File: src/rtl/swd_xfer_sequencer_if.sv
// Command/response handshake bundle between an MCU-side master and the SWD transfer sequencer.
// The master issues one command and collects exactly one response per transfer.
interface swd_xfer_sequencer_if;
    logic        cmd_valid;
    logic        cmd_ready;
    logic        cmd_apndp;
    logic        cmd_rnw;
    logic [1:0]  cmd_addr;
    logic [31:0] cmd_wdata;

    logic        rsp_valid;
    logic        rsp_ready;
    logic [2:0]  rsp_ack;
    logic [31:0] rsp_rdata;
    logic        rsp_perr;
    logic [3:0]  rsp_retries;

    modport master (
        output cmd_valid, cmd_apndp, cmd_rnw, cmd_addr, cmd_wdata, rsp_ready,
        input  cmd_ready, rsp_valid, rsp_ack, rsp_rdata, rsp_perr, rsp_retries
    );

    modport slave (
        input  cmd_valid, cmd_apndp, cmd_rnw, cmd_addr, cmd_wdata, rsp_ready,
        output cmd_ready, rsp_valid, rsp_ack, rsp_rdata, rsp_perr, rsp_retries
    );
endinterface

File: src/rtl/swd_xfer_sequencer.sv
// Serialises one SWD transfer per command into a fixed 48-bit frame for swd_frontend_top,
// recovers ACK/read data from miso, retries WAIT responses and returns one response per command.
module swd_xfer_sequencer #(
    parameter int IDLE_CYCLES = 4,
    parameter int RETRY_MAX   = 3,
    parameter int MISO_LAT    = 0
) (
    input  logic                  sck,
    input  logic                  rst,
    swd_xfer_sequencer_if.slave   bus,
    output logic                  mosi,
    input  logic                  miso,
    output logic                  fe_rst_n,
    output logic                  fe_rnw
);

    typedef enum logic [1:0] {
        ST_IDLE,
        ST_GAP,
        ST_FRAME,
        ST_RESP
    } state_t;

    localparam logic [3:0] GAP_LAST  = 4'(IDLE_CYCLES - 1);
    localparam logic [3:0] RETRY_LIM = 4'(RETRY_MAX);
    localparam logic [5:0] LAT       = 6'(MISO_LAT);
    localparam logic [5:0] LAST_BIT  = 6'(47 + MISO_LAT);
    localparam logic [2:0] ACK_OK    = 3'b001;
    localparam logic [2:0] ACK_WAIT  = 3'b010;

    state_t      state_q, state_d;
    logic [3:0]  gap_cnt_q, gap_cnt_d;
    logic [5:0]  bit_cnt_q, bit_cnt_d;
    logic [3:0]  retry_cnt_q, retry_cnt_d;
    logic        apndp_q, apndp_d;
    logic        rnw_q, rnw_d;
    logic [1:0]  addr_q, addr_d;
    logic [31:0] wdata_q, wdata_d;
    logic [2:0]  ack_q, ack_d;
    logic [31:0] rdata_q, rdata_d;

    logic        cmd_ready_q, cmd_ready_d;
    logic        rsp_valid_q, rsp_valid_d;
    logic [2:0]  rsp_ack_q, rsp_ack_d;
    logic [31:0] rsp_rdata_q, rsp_rdata_d;
    logic        rsp_perr_q, rsp_perr_d;
    logic [3:0]  rsp_retries_q, rsp_retries_d;
    logic        mosi_q, mosi_d;
    logic        fe_rst_n_q, fe_rst_n_d;
    logic        fe_rnw_q, fe_rnw_d;

    logic [7:0]  req_byte;
    logic [47:0] frame_vec;
    logic [5:0]  bit_nxt;
    logic [5:0]  samp_idx;
    logic        samp_valid;
    logic        ok_read;

    // Whole outgoing frame built from the latched command; retries resend it unchanged.
    always_comb begin
        req_byte  = {1'b1, 1'b0, apndp_q ^ rnw_q ^ addr_q[0] ^ addr_q[1],
                     addr_q[1], addr_q[0], rnw_q, apndp_q, 1'b1};
        frame_vec = '0;
        frame_vec[10:3] = req_byte;
        if (!rnw_q) begin
            frame_vec[46:15] = wdata_q;
            frame_vec[47]    = ^wdata_q;
        end
    end

    assign bit_nxt    = bit_cnt_q + 6'd1;
    assign samp_valid = (bit_cnt_q >= LAT);
    assign samp_idx   = bit_cnt_q - LAT;
    assign ok_read    = rnw_q && (ack_q == ACK_OK);

    always_comb begin
        state_d       = state_q;
        gap_cnt_d     = gap_cnt_q;
        bit_cnt_d     = bit_cnt_q;
        retry_cnt_d   = retry_cnt_q;
        apndp_d       = apndp_q;
        rnw_d         = rnw_q;
        addr_d        = addr_q;
        wdata_d       = wdata_q;
        ack_d         = ack_q;
        rdata_d       = rdata_q;
        cmd_ready_d   = cmd_ready_q;
        rsp_valid_d   = rsp_valid_q;
        rsp_ack_d     = rsp_ack_q;
        rsp_rdata_d   = rsp_rdata_q;
        rsp_perr_d    = rsp_perr_q;
        rsp_retries_d = rsp_retries_q;
        fe_rnw_d      = fe_rnw_q;
        mosi_d        = 1'b0;
        fe_rst_n_d    = 1'b0;

        case (state_q)
            ST_IDLE: begin
                cmd_ready_d = 1'b1;
                if (bus.cmd_valid && cmd_ready_q) begin
                    apndp_d     = bus.cmd_apndp;
                    rnw_d       = bus.cmd_rnw;
                    addr_d      = bus.cmd_addr;
                    wdata_d     = bus.cmd_wdata;
                    fe_rnw_d    = bus.cmd_rnw;
                    cmd_ready_d = 1'b0;
                    retry_cnt_d = '0;
                    gap_cnt_d   = '0;
                    state_d     = ST_GAP;
                end
            end

            ST_GAP: begin
                if (gap_cnt_q == GAP_LAST) begin
                    state_d    = ST_FRAME;
                    bit_cnt_d  = '0;
                    fe_rst_n_d = 1'b1;
                    mosi_d     = frame_vec[0];
                end else begin
                    gap_cnt_d = gap_cnt_q + 4'd1;
                end
            end

            ST_FRAME: begin
                // miso lags mosi by MISO_LAT, so the sampled bit index trails bit_cnt.
                if (samp_valid && samp_idx >= 6'd12 && samp_idx <= 6'd14) begin
                    ack_d = {miso, ack_q[2:1]};
                end
                if (samp_valid && samp_idx >= 6'd15 && samp_idx <= 6'd46) begin
                    rdata_d = {miso, rdata_q[31:1]};
                end

                if (bit_cnt_q == LAST_BIT) begin
                    if (ack_q == ACK_WAIT && retry_cnt_q < RETRY_LIM) begin
                        retry_cnt_d = retry_cnt_q + 4'd1;
                        gap_cnt_d   = '0;
                        state_d     = ST_GAP;
                    end else begin
                        // The parity bit is still on miso at this edge, not yet in rdata_q.
                        rsp_valid_d   = 1'b1;
                        rsp_ack_d     = ack_q;
                        rsp_retries_d = retry_cnt_q;
                        rsp_rdata_d   = ok_read ? rdata_q : 32'd0;
                        rsp_perr_d    = ok_read && ((^rdata_q) != miso);
                        state_d       = ST_RESP;
                    end
                end else begin
                    bit_cnt_d  = bit_nxt;
                    fe_rst_n_d = 1'b1;
                    mosi_d     = (bit_nxt < 6'd48) ? frame_vec[bit_nxt] : 1'b0;
                end
            end

            ST_RESP: begin
                if (bus.rsp_ready) begin
                    rsp_valid_d = 1'b0;
                    cmd_ready_d = 1'b1;
                    fe_rnw_d    = 1'b0;
                    state_d     = ST_IDLE;
                end
            end

            default: begin
                state_d = ST_IDLE;
            end
        endcase
    end

    always_ff @(posedge sck) begin
        if (rst) begin
            state_q       <= ST_IDLE;
            gap_cnt_q     <= '0;
            bit_cnt_q     <= '0;
            retry_cnt_q   <= '0;
            apndp_q       <= 1'b0;
            rnw_q         <= 1'b0;
            addr_q        <= '0;
            wdata_q       <= '0;
            ack_q         <= '0;
            rdata_q       <= '0;
            cmd_ready_q   <= 1'b0;
            rsp_valid_q   <= 1'b0;
            rsp_ack_q     <= '0;
            rsp_rdata_q   <= '0;
            rsp_perr_q    <= 1'b0;
            rsp_retries_q <= '0;
            mosi_q        <= 1'b0;
            fe_rst_n_q    <= 1'b0;
            fe_rnw_q      <= 1'b0;
        end else begin
            state_q       <= state_d;
            gap_cnt_q     <= gap_cnt_d;
            bit_cnt_q     <= bit_cnt_d;
            retry_cnt_q   <= retry_cnt_d;
            apndp_q       <= apndp_d;
            rnw_q         <= rnw_d;
            addr_q        <= addr_d;
            wdata_q       <= wdata_d;
            ack_q         <= ack_d;
            rdata_q       <= rdata_d;
            cmd_ready_q   <= cmd_ready_d;
            rsp_valid_q   <= rsp_valid_d;
            rsp_ack_q     <= rsp_ack_d;
            rsp_rdata_q   <= rsp_rdata_d;
            rsp_perr_q    <= rsp_perr_d;
            rsp_retries_q <= rsp_retries_d;
            mosi_q        <= mosi_d;
            fe_rst_n_q    <= fe_rst_n_d;
            fe_rnw_q      <= fe_rnw_d;
        end
    end

    assign bus.cmd_ready   = cmd_ready_q;
    assign bus.rsp_valid   = rsp_valid_q;
    assign bus.rsp_ack     = rsp_ack_q;
    assign bus.rsp_rdata   = rsp_rdata_q;
    assign bus.rsp_perr    = rsp_perr_q;
    assign bus.rsp_retries = rsp_retries_q;
    assign mosi            = mosi_q;
    assign fe_rst_n        = fe_rst_n_q;
    assign fe_rnw          = fe_rnw_q;

endmodule

File: src/flat_wrapper.sv
// flat-port wrapper written by rule: the top's interface ports become plain ports
module swd_xfer_sequencer_flat 
#(
    parameter int IDLE_CYCLES = 4,
    parameter int RETRY_MAX   = 3,
    parameter int MISO_LAT    = 0
)
  (sck, rst, mosi, miso, fe_rst_n, fe_rnw, bus_cmd_valid, bus_cmd_apndp, bus_cmd_rnw, bus_cmd_addr, bus_cmd_wdata, bus_rsp_ready, bus_cmd_ready, bus_rsp_valid, bus_rsp_ack, bus_rsp_rdata, bus_rsp_perr, bus_rsp_retries);
  swd_xfer_sequencer_if bus_i ();
  input  logic sck;
  input  logic rst;
  output logic mosi;
  input  logic miso;
  output logic fe_rst_n;
  output logic fe_rnw;
  input wire logic [$bits(bus_i.cmd_valid)-1:0] bus_cmd_valid;
  input wire logic [$bits(bus_i.cmd_apndp)-1:0] bus_cmd_apndp;
  input wire logic [$bits(bus_i.cmd_rnw)-1:0] bus_cmd_rnw;
  input wire logic [$bits(bus_i.cmd_addr)-1:0] bus_cmd_addr;
  input wire logic [$bits(bus_i.cmd_wdata)-1:0] bus_cmd_wdata;
  input wire logic [$bits(bus_i.rsp_ready)-1:0] bus_rsp_ready;
  output wire logic [$bits(bus_i.cmd_ready)-1:0] bus_cmd_ready;
  output wire logic [$bits(bus_i.rsp_valid)-1:0] bus_rsp_valid;
  output wire logic [$bits(bus_i.rsp_ack)-1:0] bus_rsp_ack;
  output wire logic [$bits(bus_i.rsp_rdata)-1:0] bus_rsp_rdata;
  output wire logic [$bits(bus_i.rsp_perr)-1:0] bus_rsp_perr;
  output wire logic [$bits(bus_i.rsp_retries)-1:0] bus_rsp_retries;
  assign bus_i.cmd_valid = bus_cmd_valid;
  assign bus_i.cmd_apndp = bus_cmd_apndp;
  assign bus_i.cmd_rnw = bus_cmd_rnw;
  assign bus_i.cmd_addr = bus_cmd_addr;
  assign bus_i.cmd_wdata = bus_cmd_wdata;
  assign bus_i.rsp_ready = bus_rsp_ready;
  assign bus_cmd_ready = bus_i.cmd_ready;
  assign bus_rsp_valid = bus_i.rsp_valid;
  assign bus_rsp_ack = bus_i.rsp_ack;
  assign bus_rsp_rdata = bus_i.rsp_rdata;
  assign bus_rsp_perr = bus_i.rsp_perr;
  assign bus_rsp_retries = bus_i.rsp_retries;
  swd_xfer_sequencer #(.IDLE_CYCLES(IDLE_CYCLES), .RETRY_MAX(RETRY_MAX), .MISO_LAT(MISO_LAT)) u_core (.sck(sck), .rst(rst), .bus(bus_i), .mosi(mosi), .miso(miso), .fe_rst_n(fe_rst_n), .fe_rnw(fe_rnw));
endmodule
File: config.mk
export PLATFORM = asap7
export DESIGN_NAME = swd_xfer_sequencer_flat
export DESIGN_NICKNAME = d
export VERILOG_FILES = /design/src/rtl/swd_xfer_sequencer_if.sv /design/src/rtl/swd_xfer_sequencer.sv /design/src/flat_wrapper.sv
export SDC_FILE = /design/constraint.sdc
export NUM_CORES = 1
export LEC_CHECK = 0
export ABC_AREA = 1
export BUFFER_PORTS_ARGS = -buffer_cell BUFx3_ASAP7_75t_R
export CORE_MARGIN = 1.2
export CORE_UTILIZATION = 55
export CORNER = BC
export CTS_BUF_LIST = BUFx4_ASAP7_75t_R BUFx8_ASAP7_75t_R
export DETAILED_ROUTE_END_ITERATION = 16
export PLACE_DENSITY = 0.8
export SLEW_MARGIN = 30
export SYNTH_ARGS = -nofsm -noshare
export SYNTH_HDL_FRONTEND = slang
export SYNTH_SLANG_ARGS = --single-unit
File: constraint.sdc
# times in ps, capacitances in fF
create_clock -name sck -period 230 [get_ports sck]
set_input_delay 34.5 -clock sck [delete_from_list [all_inputs] [get_ports sck]]
set_output_delay 34.5 -clock sck [all_outputs]
set_load 2 [all_outputs]
==> results of run 1 <==
metal layers:
metal | vias to the layer above | track usage [%] | part of all wire [%] | wire, um
M5 | 0 | 2.72 | 3.3 | 59
M7 | - | 0 | 0 | 0
M1 | 2664 | - | - | -
M2 | 3551 | 19.3 | 37 | 657
M4 | 65 | 2.97 | 7.6 | 134
M3 | 305 | 18.8 | 52 | 912
M6 | 0 | 0 | 0 | 0
layout make-up:
cell class / instances / area (um^2)
Clock buffer: 20 / 3.21
Multi-Input combinational cell: 434 / 48.3
Inverter: 128 / 5.72
Clock inverter: 9 / 0.729
Sequential cell: 132 / 38.5
Timing Repair Buffer: 150 / 12.9
Fill cell: 820 / 57.9
Tap cell: 96 / 2.80
stage by stage:
step                      power (mW)  setup WS [ps]  utilization (%)  instance area [um^2]
after floorplan                 1.94           8.92                -                  95.6
after global placement          2.05           6.37             61.8                   105
after detailed placement        2.05           2.51             61.8                   105
after CTS                       2.77           5.43             65.7                   112
after global routing            2.84           1.27             65.9                   112
final                           2.77           7.48             65.9                   112
power by group:
group / switching [mW] / total, mW / internal, mW
Combinational: 0.417 / 0.990 / 0.572
Clock: 0.340 / 0.718 / 0.377
Sequential: 0.0660 / 1.06 / 0.996
how the worst min path moves through the flow:
stage,from,end,cells past startpoint
CTS,bus_rsp_ready,u_core.fe_rnw$_SDFFE_PP0P_,3
detailed placement,u_core.retry_cnt_q[3]$_SDFFE_PP0P_,u_core.retry_cnt_q[3]$_SDFFE_PP0P_,2
global route,bus_cmd_wdata[15],u_core.wdata_q[15]$_SDFFE_PP0P_,3
floorplan,bus_cmd_wdata[10],u_core.wdata_q[10]$_SDFFE_PP0P_,1
global placement,u_core.retry_cnt_q[3]$_SDFFE_PP0P_,u_core.retry_cnt_q[3]$_SDFFE_PP0P_,2
finish,bus_cmd_wdata[20],u_core.wdata_q[20]$_SDFFE_PP0P_,3
critical path, stage by stage, from the launching register on:
cell      delay, ps
DFFHQNx1         48
INVx2            15
NAND2x2           8
OR4x1            31
NAND2x2          16
NAND2x2          12
INVx3            10
AND3x4           22
AND2x4           16
INVx2             6
OA21x2           19
NOR2x2            7
cell usage after synthesis (3+ instances only):
cell | number | area [um^2]
AND2x2 | 12 | 1.05
AND3x1 | 9 | 0.787
AO21x1 | 49 | 4.29
AO22x1 | 3 | 0.394
AO32x1 | 6 | 0.700
AOI21x1 | 6 | 0.700
BUFx2 | 37 | 2.70
BUFx3 | 3 | 0.262
DFFHQNx1 | 132 | 38.5
INVx1 | 124 | 5.42
NAND2x1 | 72 | 6.30
NAND2x2 | 3 | 0.437
NOR2x1 | 26 | 2.27
NOR2x2 | 3 | 0.437
OA211x2 | 91 | 10.6
OA21x2 | 57 | 5.82
OAI21x1 | 8 | 0.933
OR4x1 | 5 | 0.510
XNOR2x2 | 8 | 1.28
XOR2x2 | 59 | 9.46
state kept, by name (all words and copies together), names as in the netlist:
register / count
u_core.bus.rsp_rdata: 32
u_core.rdata_q: 32
u_core.wdata_q: 32
u_core.bit_cnt_q: 6
u_core.bus.rsp_retries: 4
u_core.gap_cnt_q: 4
u_core.retry_cnt_q: 4
u_core.ack_q: 3
u_core.bus.rsp_ack: 3
u_core.addr_q: 2
u_core.state_q: 2
u_core.apndp_q: 1
u_core.bus.cmd_ready: 1
u_core.bus.rsp_perr: 1
u_core.bus.rsp_valid: 1
u_core.fe_rnw: 1
u_core.fe_rst_n: 1
u_core.mosi: 1
u_core.rnw_q: 1
repair_timing:
item / CTS / global route
gates resized for setup: 0 / 1
hold buffers: 37 / 3
hold endpoints to repair: 37 / 3
endpoints found under the setup margin: 0 / 1
setup buffers: 0 / 1
cells by family after synthesis:
group | count (synthesis) | share of synthesized area (%)
buffers and inverters | 169 | 9.20
AND/OR/NAND/NOR | 139 | 13.5
AO/OA/AOI/OAI | 226 | 25.5
XOR/XNOR | 69 | 11.6
flip-flops | 132 | 40.3
==> flow_metrics.env, run 1 <==
export IMPL_status="complete, no violations"
export IMPL_insertion_delay_ps=58
export IMPL_cts_sinks=132
export IMPL_synthFlopType="DFFHQNx1"
export IMPL_hold_viol=0
export IMPL_wl_mm=1.76
export IMPL_vias_per_cell=6.80
export IMPL_hp_class="primary input to register"
export IMPL_ios=86
export IMPL_grt_pass1_vias=6438
export IMPL_gp_congestion=0.552
export IMPL_syn_to_final_growth_pct=17.3
export IMPL_peakVddDrop_v=0.00812
export IMPL_async_flop_share_pct=0
export IMPL_power_density_nw_per_um2=24700
export IMPL_grtUsageTotal_pct=9.00
export IMPL_reg2reg_depth=11
export IMPL_htreeDepth=4
export IMPL_yosys_cell_types_count=35
export IMPL_ys_seq_area_share_pct=40.3
export IMPL_ys_warn_count=1
export IMPL_port_buffers=85
export IMPL_dieArea_um2=243
export IMPL_setup_tns_final_ps=0
export IMPL_ys_ff_latch=132
export IMPL_max_slew_margin_pct=65.2
export IMPL_clk_pin_slew_ps=13
export IMPL_p_leak_nw=80.9
export IMPL_syn_cell_area_um2=95.6
export IMPL_reg2reg_slack_ps=7
export IMPL_crit_reg2reg_launch="u_core.bit_cnt_q[2]$_SDFFE_PP0P_"
export IMPL_first_pass_iters=4
export IMPL_syn_num_nets=776
export IMPL_clock_root_buffer="BUFx4"
export IMPL_syn_avg_cell_area_um2=0.130
export IMPL_wl_per_cell_um=1.82
export IMPL_worstReg2RegEnd="u_core.retry_cnt_q[0]$_SDFFE_PP0P_"
export IMPL_finClkSkew_ps=3.76
export IMPL_placed_cells=899
export IMPL_rows=48
export IMPL_core_um2=170
export IMPL_hold_ws_ps=2.63
export IMPL_final_cells=969
export IMPL_worst_pin_slew_ps=111
export IMPL_cp_required_ps=278
export IMPL_ant_nets=0
export IMPL_endpoint="u_core.retry_cnt_q[0]$_SDFFE_PP0P_"
export IMPL_setup_viol=0
export IMPL_die_w_um=15.6
export IMPL_timing_worst_setup_path_type="register to register"
export IMPL_cts_max_path_buffers=2
export IMPL_drive_gt1_share_pct=48.6
export IMPL_start_util_pct=56.2
export IMPL_grt_overflow=0
export IMPL_max_freq_mhz=4490
export IMPL_startpoint_type="register"
export IMPL_num_antenna_cells=0
export IMPL_grt_setup_unrepaired="no"
export IMPL_crit_fanout=5
export IMPL_cap_violations=0
export IMPL_grt_pass1_wl_mm=2.92
export IMPL_layout_min_cycle_time_ps=223
export IMPL_syn_inst=735
export IMPL_tritoncts="done"
export IMPL_drt_drc_violations_left=0
export IMPL_vias=6585
export IMPL_cts_buffers=17
export IMPL_crit_arrival_ps=271
export IMPL_finalMaxSlewViolations=0
export IMPL_hpwlAfterDp_mm=1.24
export IMPL_crit_start="u_core.bit_cnt_q[2]$_SDFFE_PP0P_"
export IMPL_mostFrequentLayoutCells="132 x DFFHQNx1, 122 x INVx1, 104 x BUFx3"
export IMPL_final_common_cell="DFFHQNx1"
export IMPL_die_h_um=15.6
export IMPL_finalCritPeriodShare_pct=96.7
export IMPL_cp_end_kind="register"
export IMPL_drtIter0Drc=142
export IMPL_fin_nets=904
export IMPL_grt_max_degree=91
No activity file was read; power rests on OpenSTA's default activity.
==> inputs of run 2 (changes only) <==
==> constraint.sdc (replaced) <==
# times in ps, capacitances in fF
create_clock -name sck -period 199 [get_ports sck]
set_input_delay 29.85 -clock sck [delete_from_list [all_inputs] [get_ports sck]]
set_output_delay 29.85 -clock sck [all_outputs]
set_load 2 [all_outputs]
==> run 2 against run 1 <==
Effect of this change: the flow now finishes with violations (setup timing); clock-buffer cell count decreased by 2; clock power is 30% higher; clock skew is 2.5 ps higher; critical path depth shrank 2; flip-flop and latch count unchanged; largest cell class unchanged; global-route usage up 0.76 points; worst setup slack got worse by 22 ps.
==> flow_metrics.env, run 2 (synthesis results as in run 1) <==
export IMPL_wl_mm=1.98
export IMPL_final_cells=1084
export IMPL_finalCritPeriodShare_pct=107
export IMPL_fill_cells=769
export IMPL_status="finished, violations left"
export IMPL_hp_class="primary input to register"
export IMPL_dieArea_um2=243
export IMPL_setup_slack_ps=-14.4
export IMPL_hold_viol=0
export IMPL_max_slew_margin_pct=78.4
export IMPL_slowest_delay_ps=45
export IMPL_finalMaxSlewViolations=0
export IMPL_mostFrequentLayoutCells="180 x BUFx3, 131 x DFFHQNx1, 118 x INVx1"
export IMPL_gp_congestion=0.558
export IMPL_rows=48
export IMPL_clk_pin_slew_ps=14
export IMPL_regArea_um2=38.5
export IMPL_grt_overflow=0
export IMPL_die_w_um=15.6
export IMPL_fin_nets=1016
export IMPL_worst_pin_slew_ps=69.0
export IMPL_grt_max_degree=59
export IMPL_crit_arrival_ps=270
export IMPL_power_density_nw_per_um2=27800
export IMPL_ios=86
export IMPL_drive_gt1_share_pct=55.2
export IMPL_vias_per_cell=6.63
export IMPL_multi_input_area_um2=48.5
export IMPL_hold_ws_ps=2.75
export IMPL_layout_min_cycle_time_ps=213
export IMPL_grt_pass1_wl_mm=3.16
export IMPL_drtIter0Drc=115
export IMPL_cts_sinks=132
export IMPL_port_buffers=85
export IMPL_final_common_cell="BUFx3"
export IMPL_start_util_pct=56.2
export IMPL_worstPathCellList="NOR2x2 -> NAND2x1 -> AND2x2 -> INVx2 -> AO21x1 -> NOR2x2 -> BUFx12f -> NAND2x1 -> OA211x2"
export IMPL_timing_worst_setup_path_type="register to register"
export IMPL_first_pass_iters=4
export IMPL_htreeDepth=4
export IMPL_ant_nets=0
export IMPL_critPathSlowestCell="DFFHQNx1"
export IMPL_die_h_um=15.6
export IMPL_core_um2=170
export IMPL_setup_tns_final_ps=-286
export IMPL_setup_viol=51
export IMPL_grt_setup_unrepaired="yes"
export IMPL_syn_to_final_growth_pct=29.8
export IMPL_peakVddDrop_v=0.0109
export IMPL_reg2reg_depth=9
export IMPL_cts_max_path_buffers=2
export IMPL_grtUsageTotal_pct=9.77
export IMPL_cp_required_ps=256
export IMPL_crit_fanout=22
export IMPL_cp_end_kind="register"
export IMPL_cap_violations=0
export IMPL_finClkSkew_ps=6.27
export IMPL_startpoint_type="register"
export IMPL_insertion_delay_ps=61
export IMPL_grt_pass1_vias=6952
export IMPL_wl_per_cell_um=1.82
export IMPL_p_total_mw=3.44
export IMPL_placed_cells=979
export IMPL_hpwlAfterDp_mm=1.33
export IMPL_p_leak_nw=96.0
export IMPL_max_freq_mhz=4690
export IMPL_reg2reg_slack_ps=-14
export IMPL_num_antenna_cells=0
export IMPL_clock_root_buffer="BUFx4"
export IMPL_tritoncts="done"
export IMPL_violations="setup timing"
export IMPL_cts_buffers=17
export IMPL_hold_depth=3
export IMPL_drt_drc_violations_left=0
export IMPL_vias=7185
run 2: cell types whose count changed in the layout (fill, tap and decap cells not counted), moves of 2 or more:
cell / before / now
BUFx3: 104 / 180
BUFx2: 40 / 63
BUFx6f: 6 / 16
INVx1: 122 / 118
BUFx4: 4 / 1
CKINVDCx5p33: 0 / 3
INVx5: 1 / 4
INVx3: 3 / 5
run 2: power breakdown:
part / internal (mW) / total [mW] / leakage [nW] / switching (mW)
registers: 1.15 / 1.21 / 21.7 / 0.0645
clock network: 0.455 / 0.930 / 3.83 / 0.475
logic: 0.761 / 1.30 / 70.5 / 0.537
total: 2.37 / 3.44 / 96.0 / 1.08
run 2: repair_timing:
action,4_1_cts,5_1_grt
setup endpoints to repair,59,80
gates resized for setup,10,12
setup buffers,5,1
pin swaps,5,3
hold buffers,54,6
gates cloned,0,7
hold endpoints to repair,41,6
run 2: metrics by stage:
stage          util [%]  worst slack (ps)  area (um^2)
2_1_floorplan         -             -21.8         95.9
5_1_grt            72.9             -16.3          124
6_report           72.9             -14.4          124
4_1_cts            72.1             -10.7          123
3_5_place_dp       66.1             -14.8          112
3_3_place_gp       66.1             -12.6          112
run 2: critical path: cells and delay by family, from the launching register on:
kind                   cells  cell delay, ps
AND/OR/NAND/NOR            5              78
AO/OA/AOI/OAI              2              50
flip-flops                 1              45
buffers and inverters      2              25
run 2: final cells by class:
class / instances / share of cell area (%)
clock buffers: 18 / 2.48
clock inverters: 14 / 1.85
inverters: 128 / 4.68
multi-input cells: 435 / 39.1
flip-flops and latches: 132 / 31.0
well taps: 96 / 2.26
repair buffers: 261 / 18.6
run 2: worst paths after layout:
path / start / endpoint
setup / recovery: u_core.bit_cnt_q[0]$_SDFFE_PP0P_ / u_core.rdata_q[31]$_SDFFE_PP0P_
hold / removal: bus_cmd_wdata[8] / u_core.wdata_q[8]$_SDFFE_PP0P_
setup reg to reg: u_core.bit_cnt_q[0]$_SDFFE_PP0P_ / u_core.rdata_q[31]$_SDFFE_PP0P_
hold reg to reg: u_core.retry_cnt_q[3]$_SDFFE_PP0P_ / u_core.retry_cnt_q[3]$_SDFFE_PP0P_
run 2: routing by layer:
metal,vias to the layer above,share of wire [%],routed length [um],track usage (%)
M2,3853,36,715,20.4
M1,2891,-,-,-
M3,372,53,1060,21.3
M6,0,0,0,0
M4,69,7.5,148,2.94
M5,0,2.9,58,2.49
M7,-,0,0,0
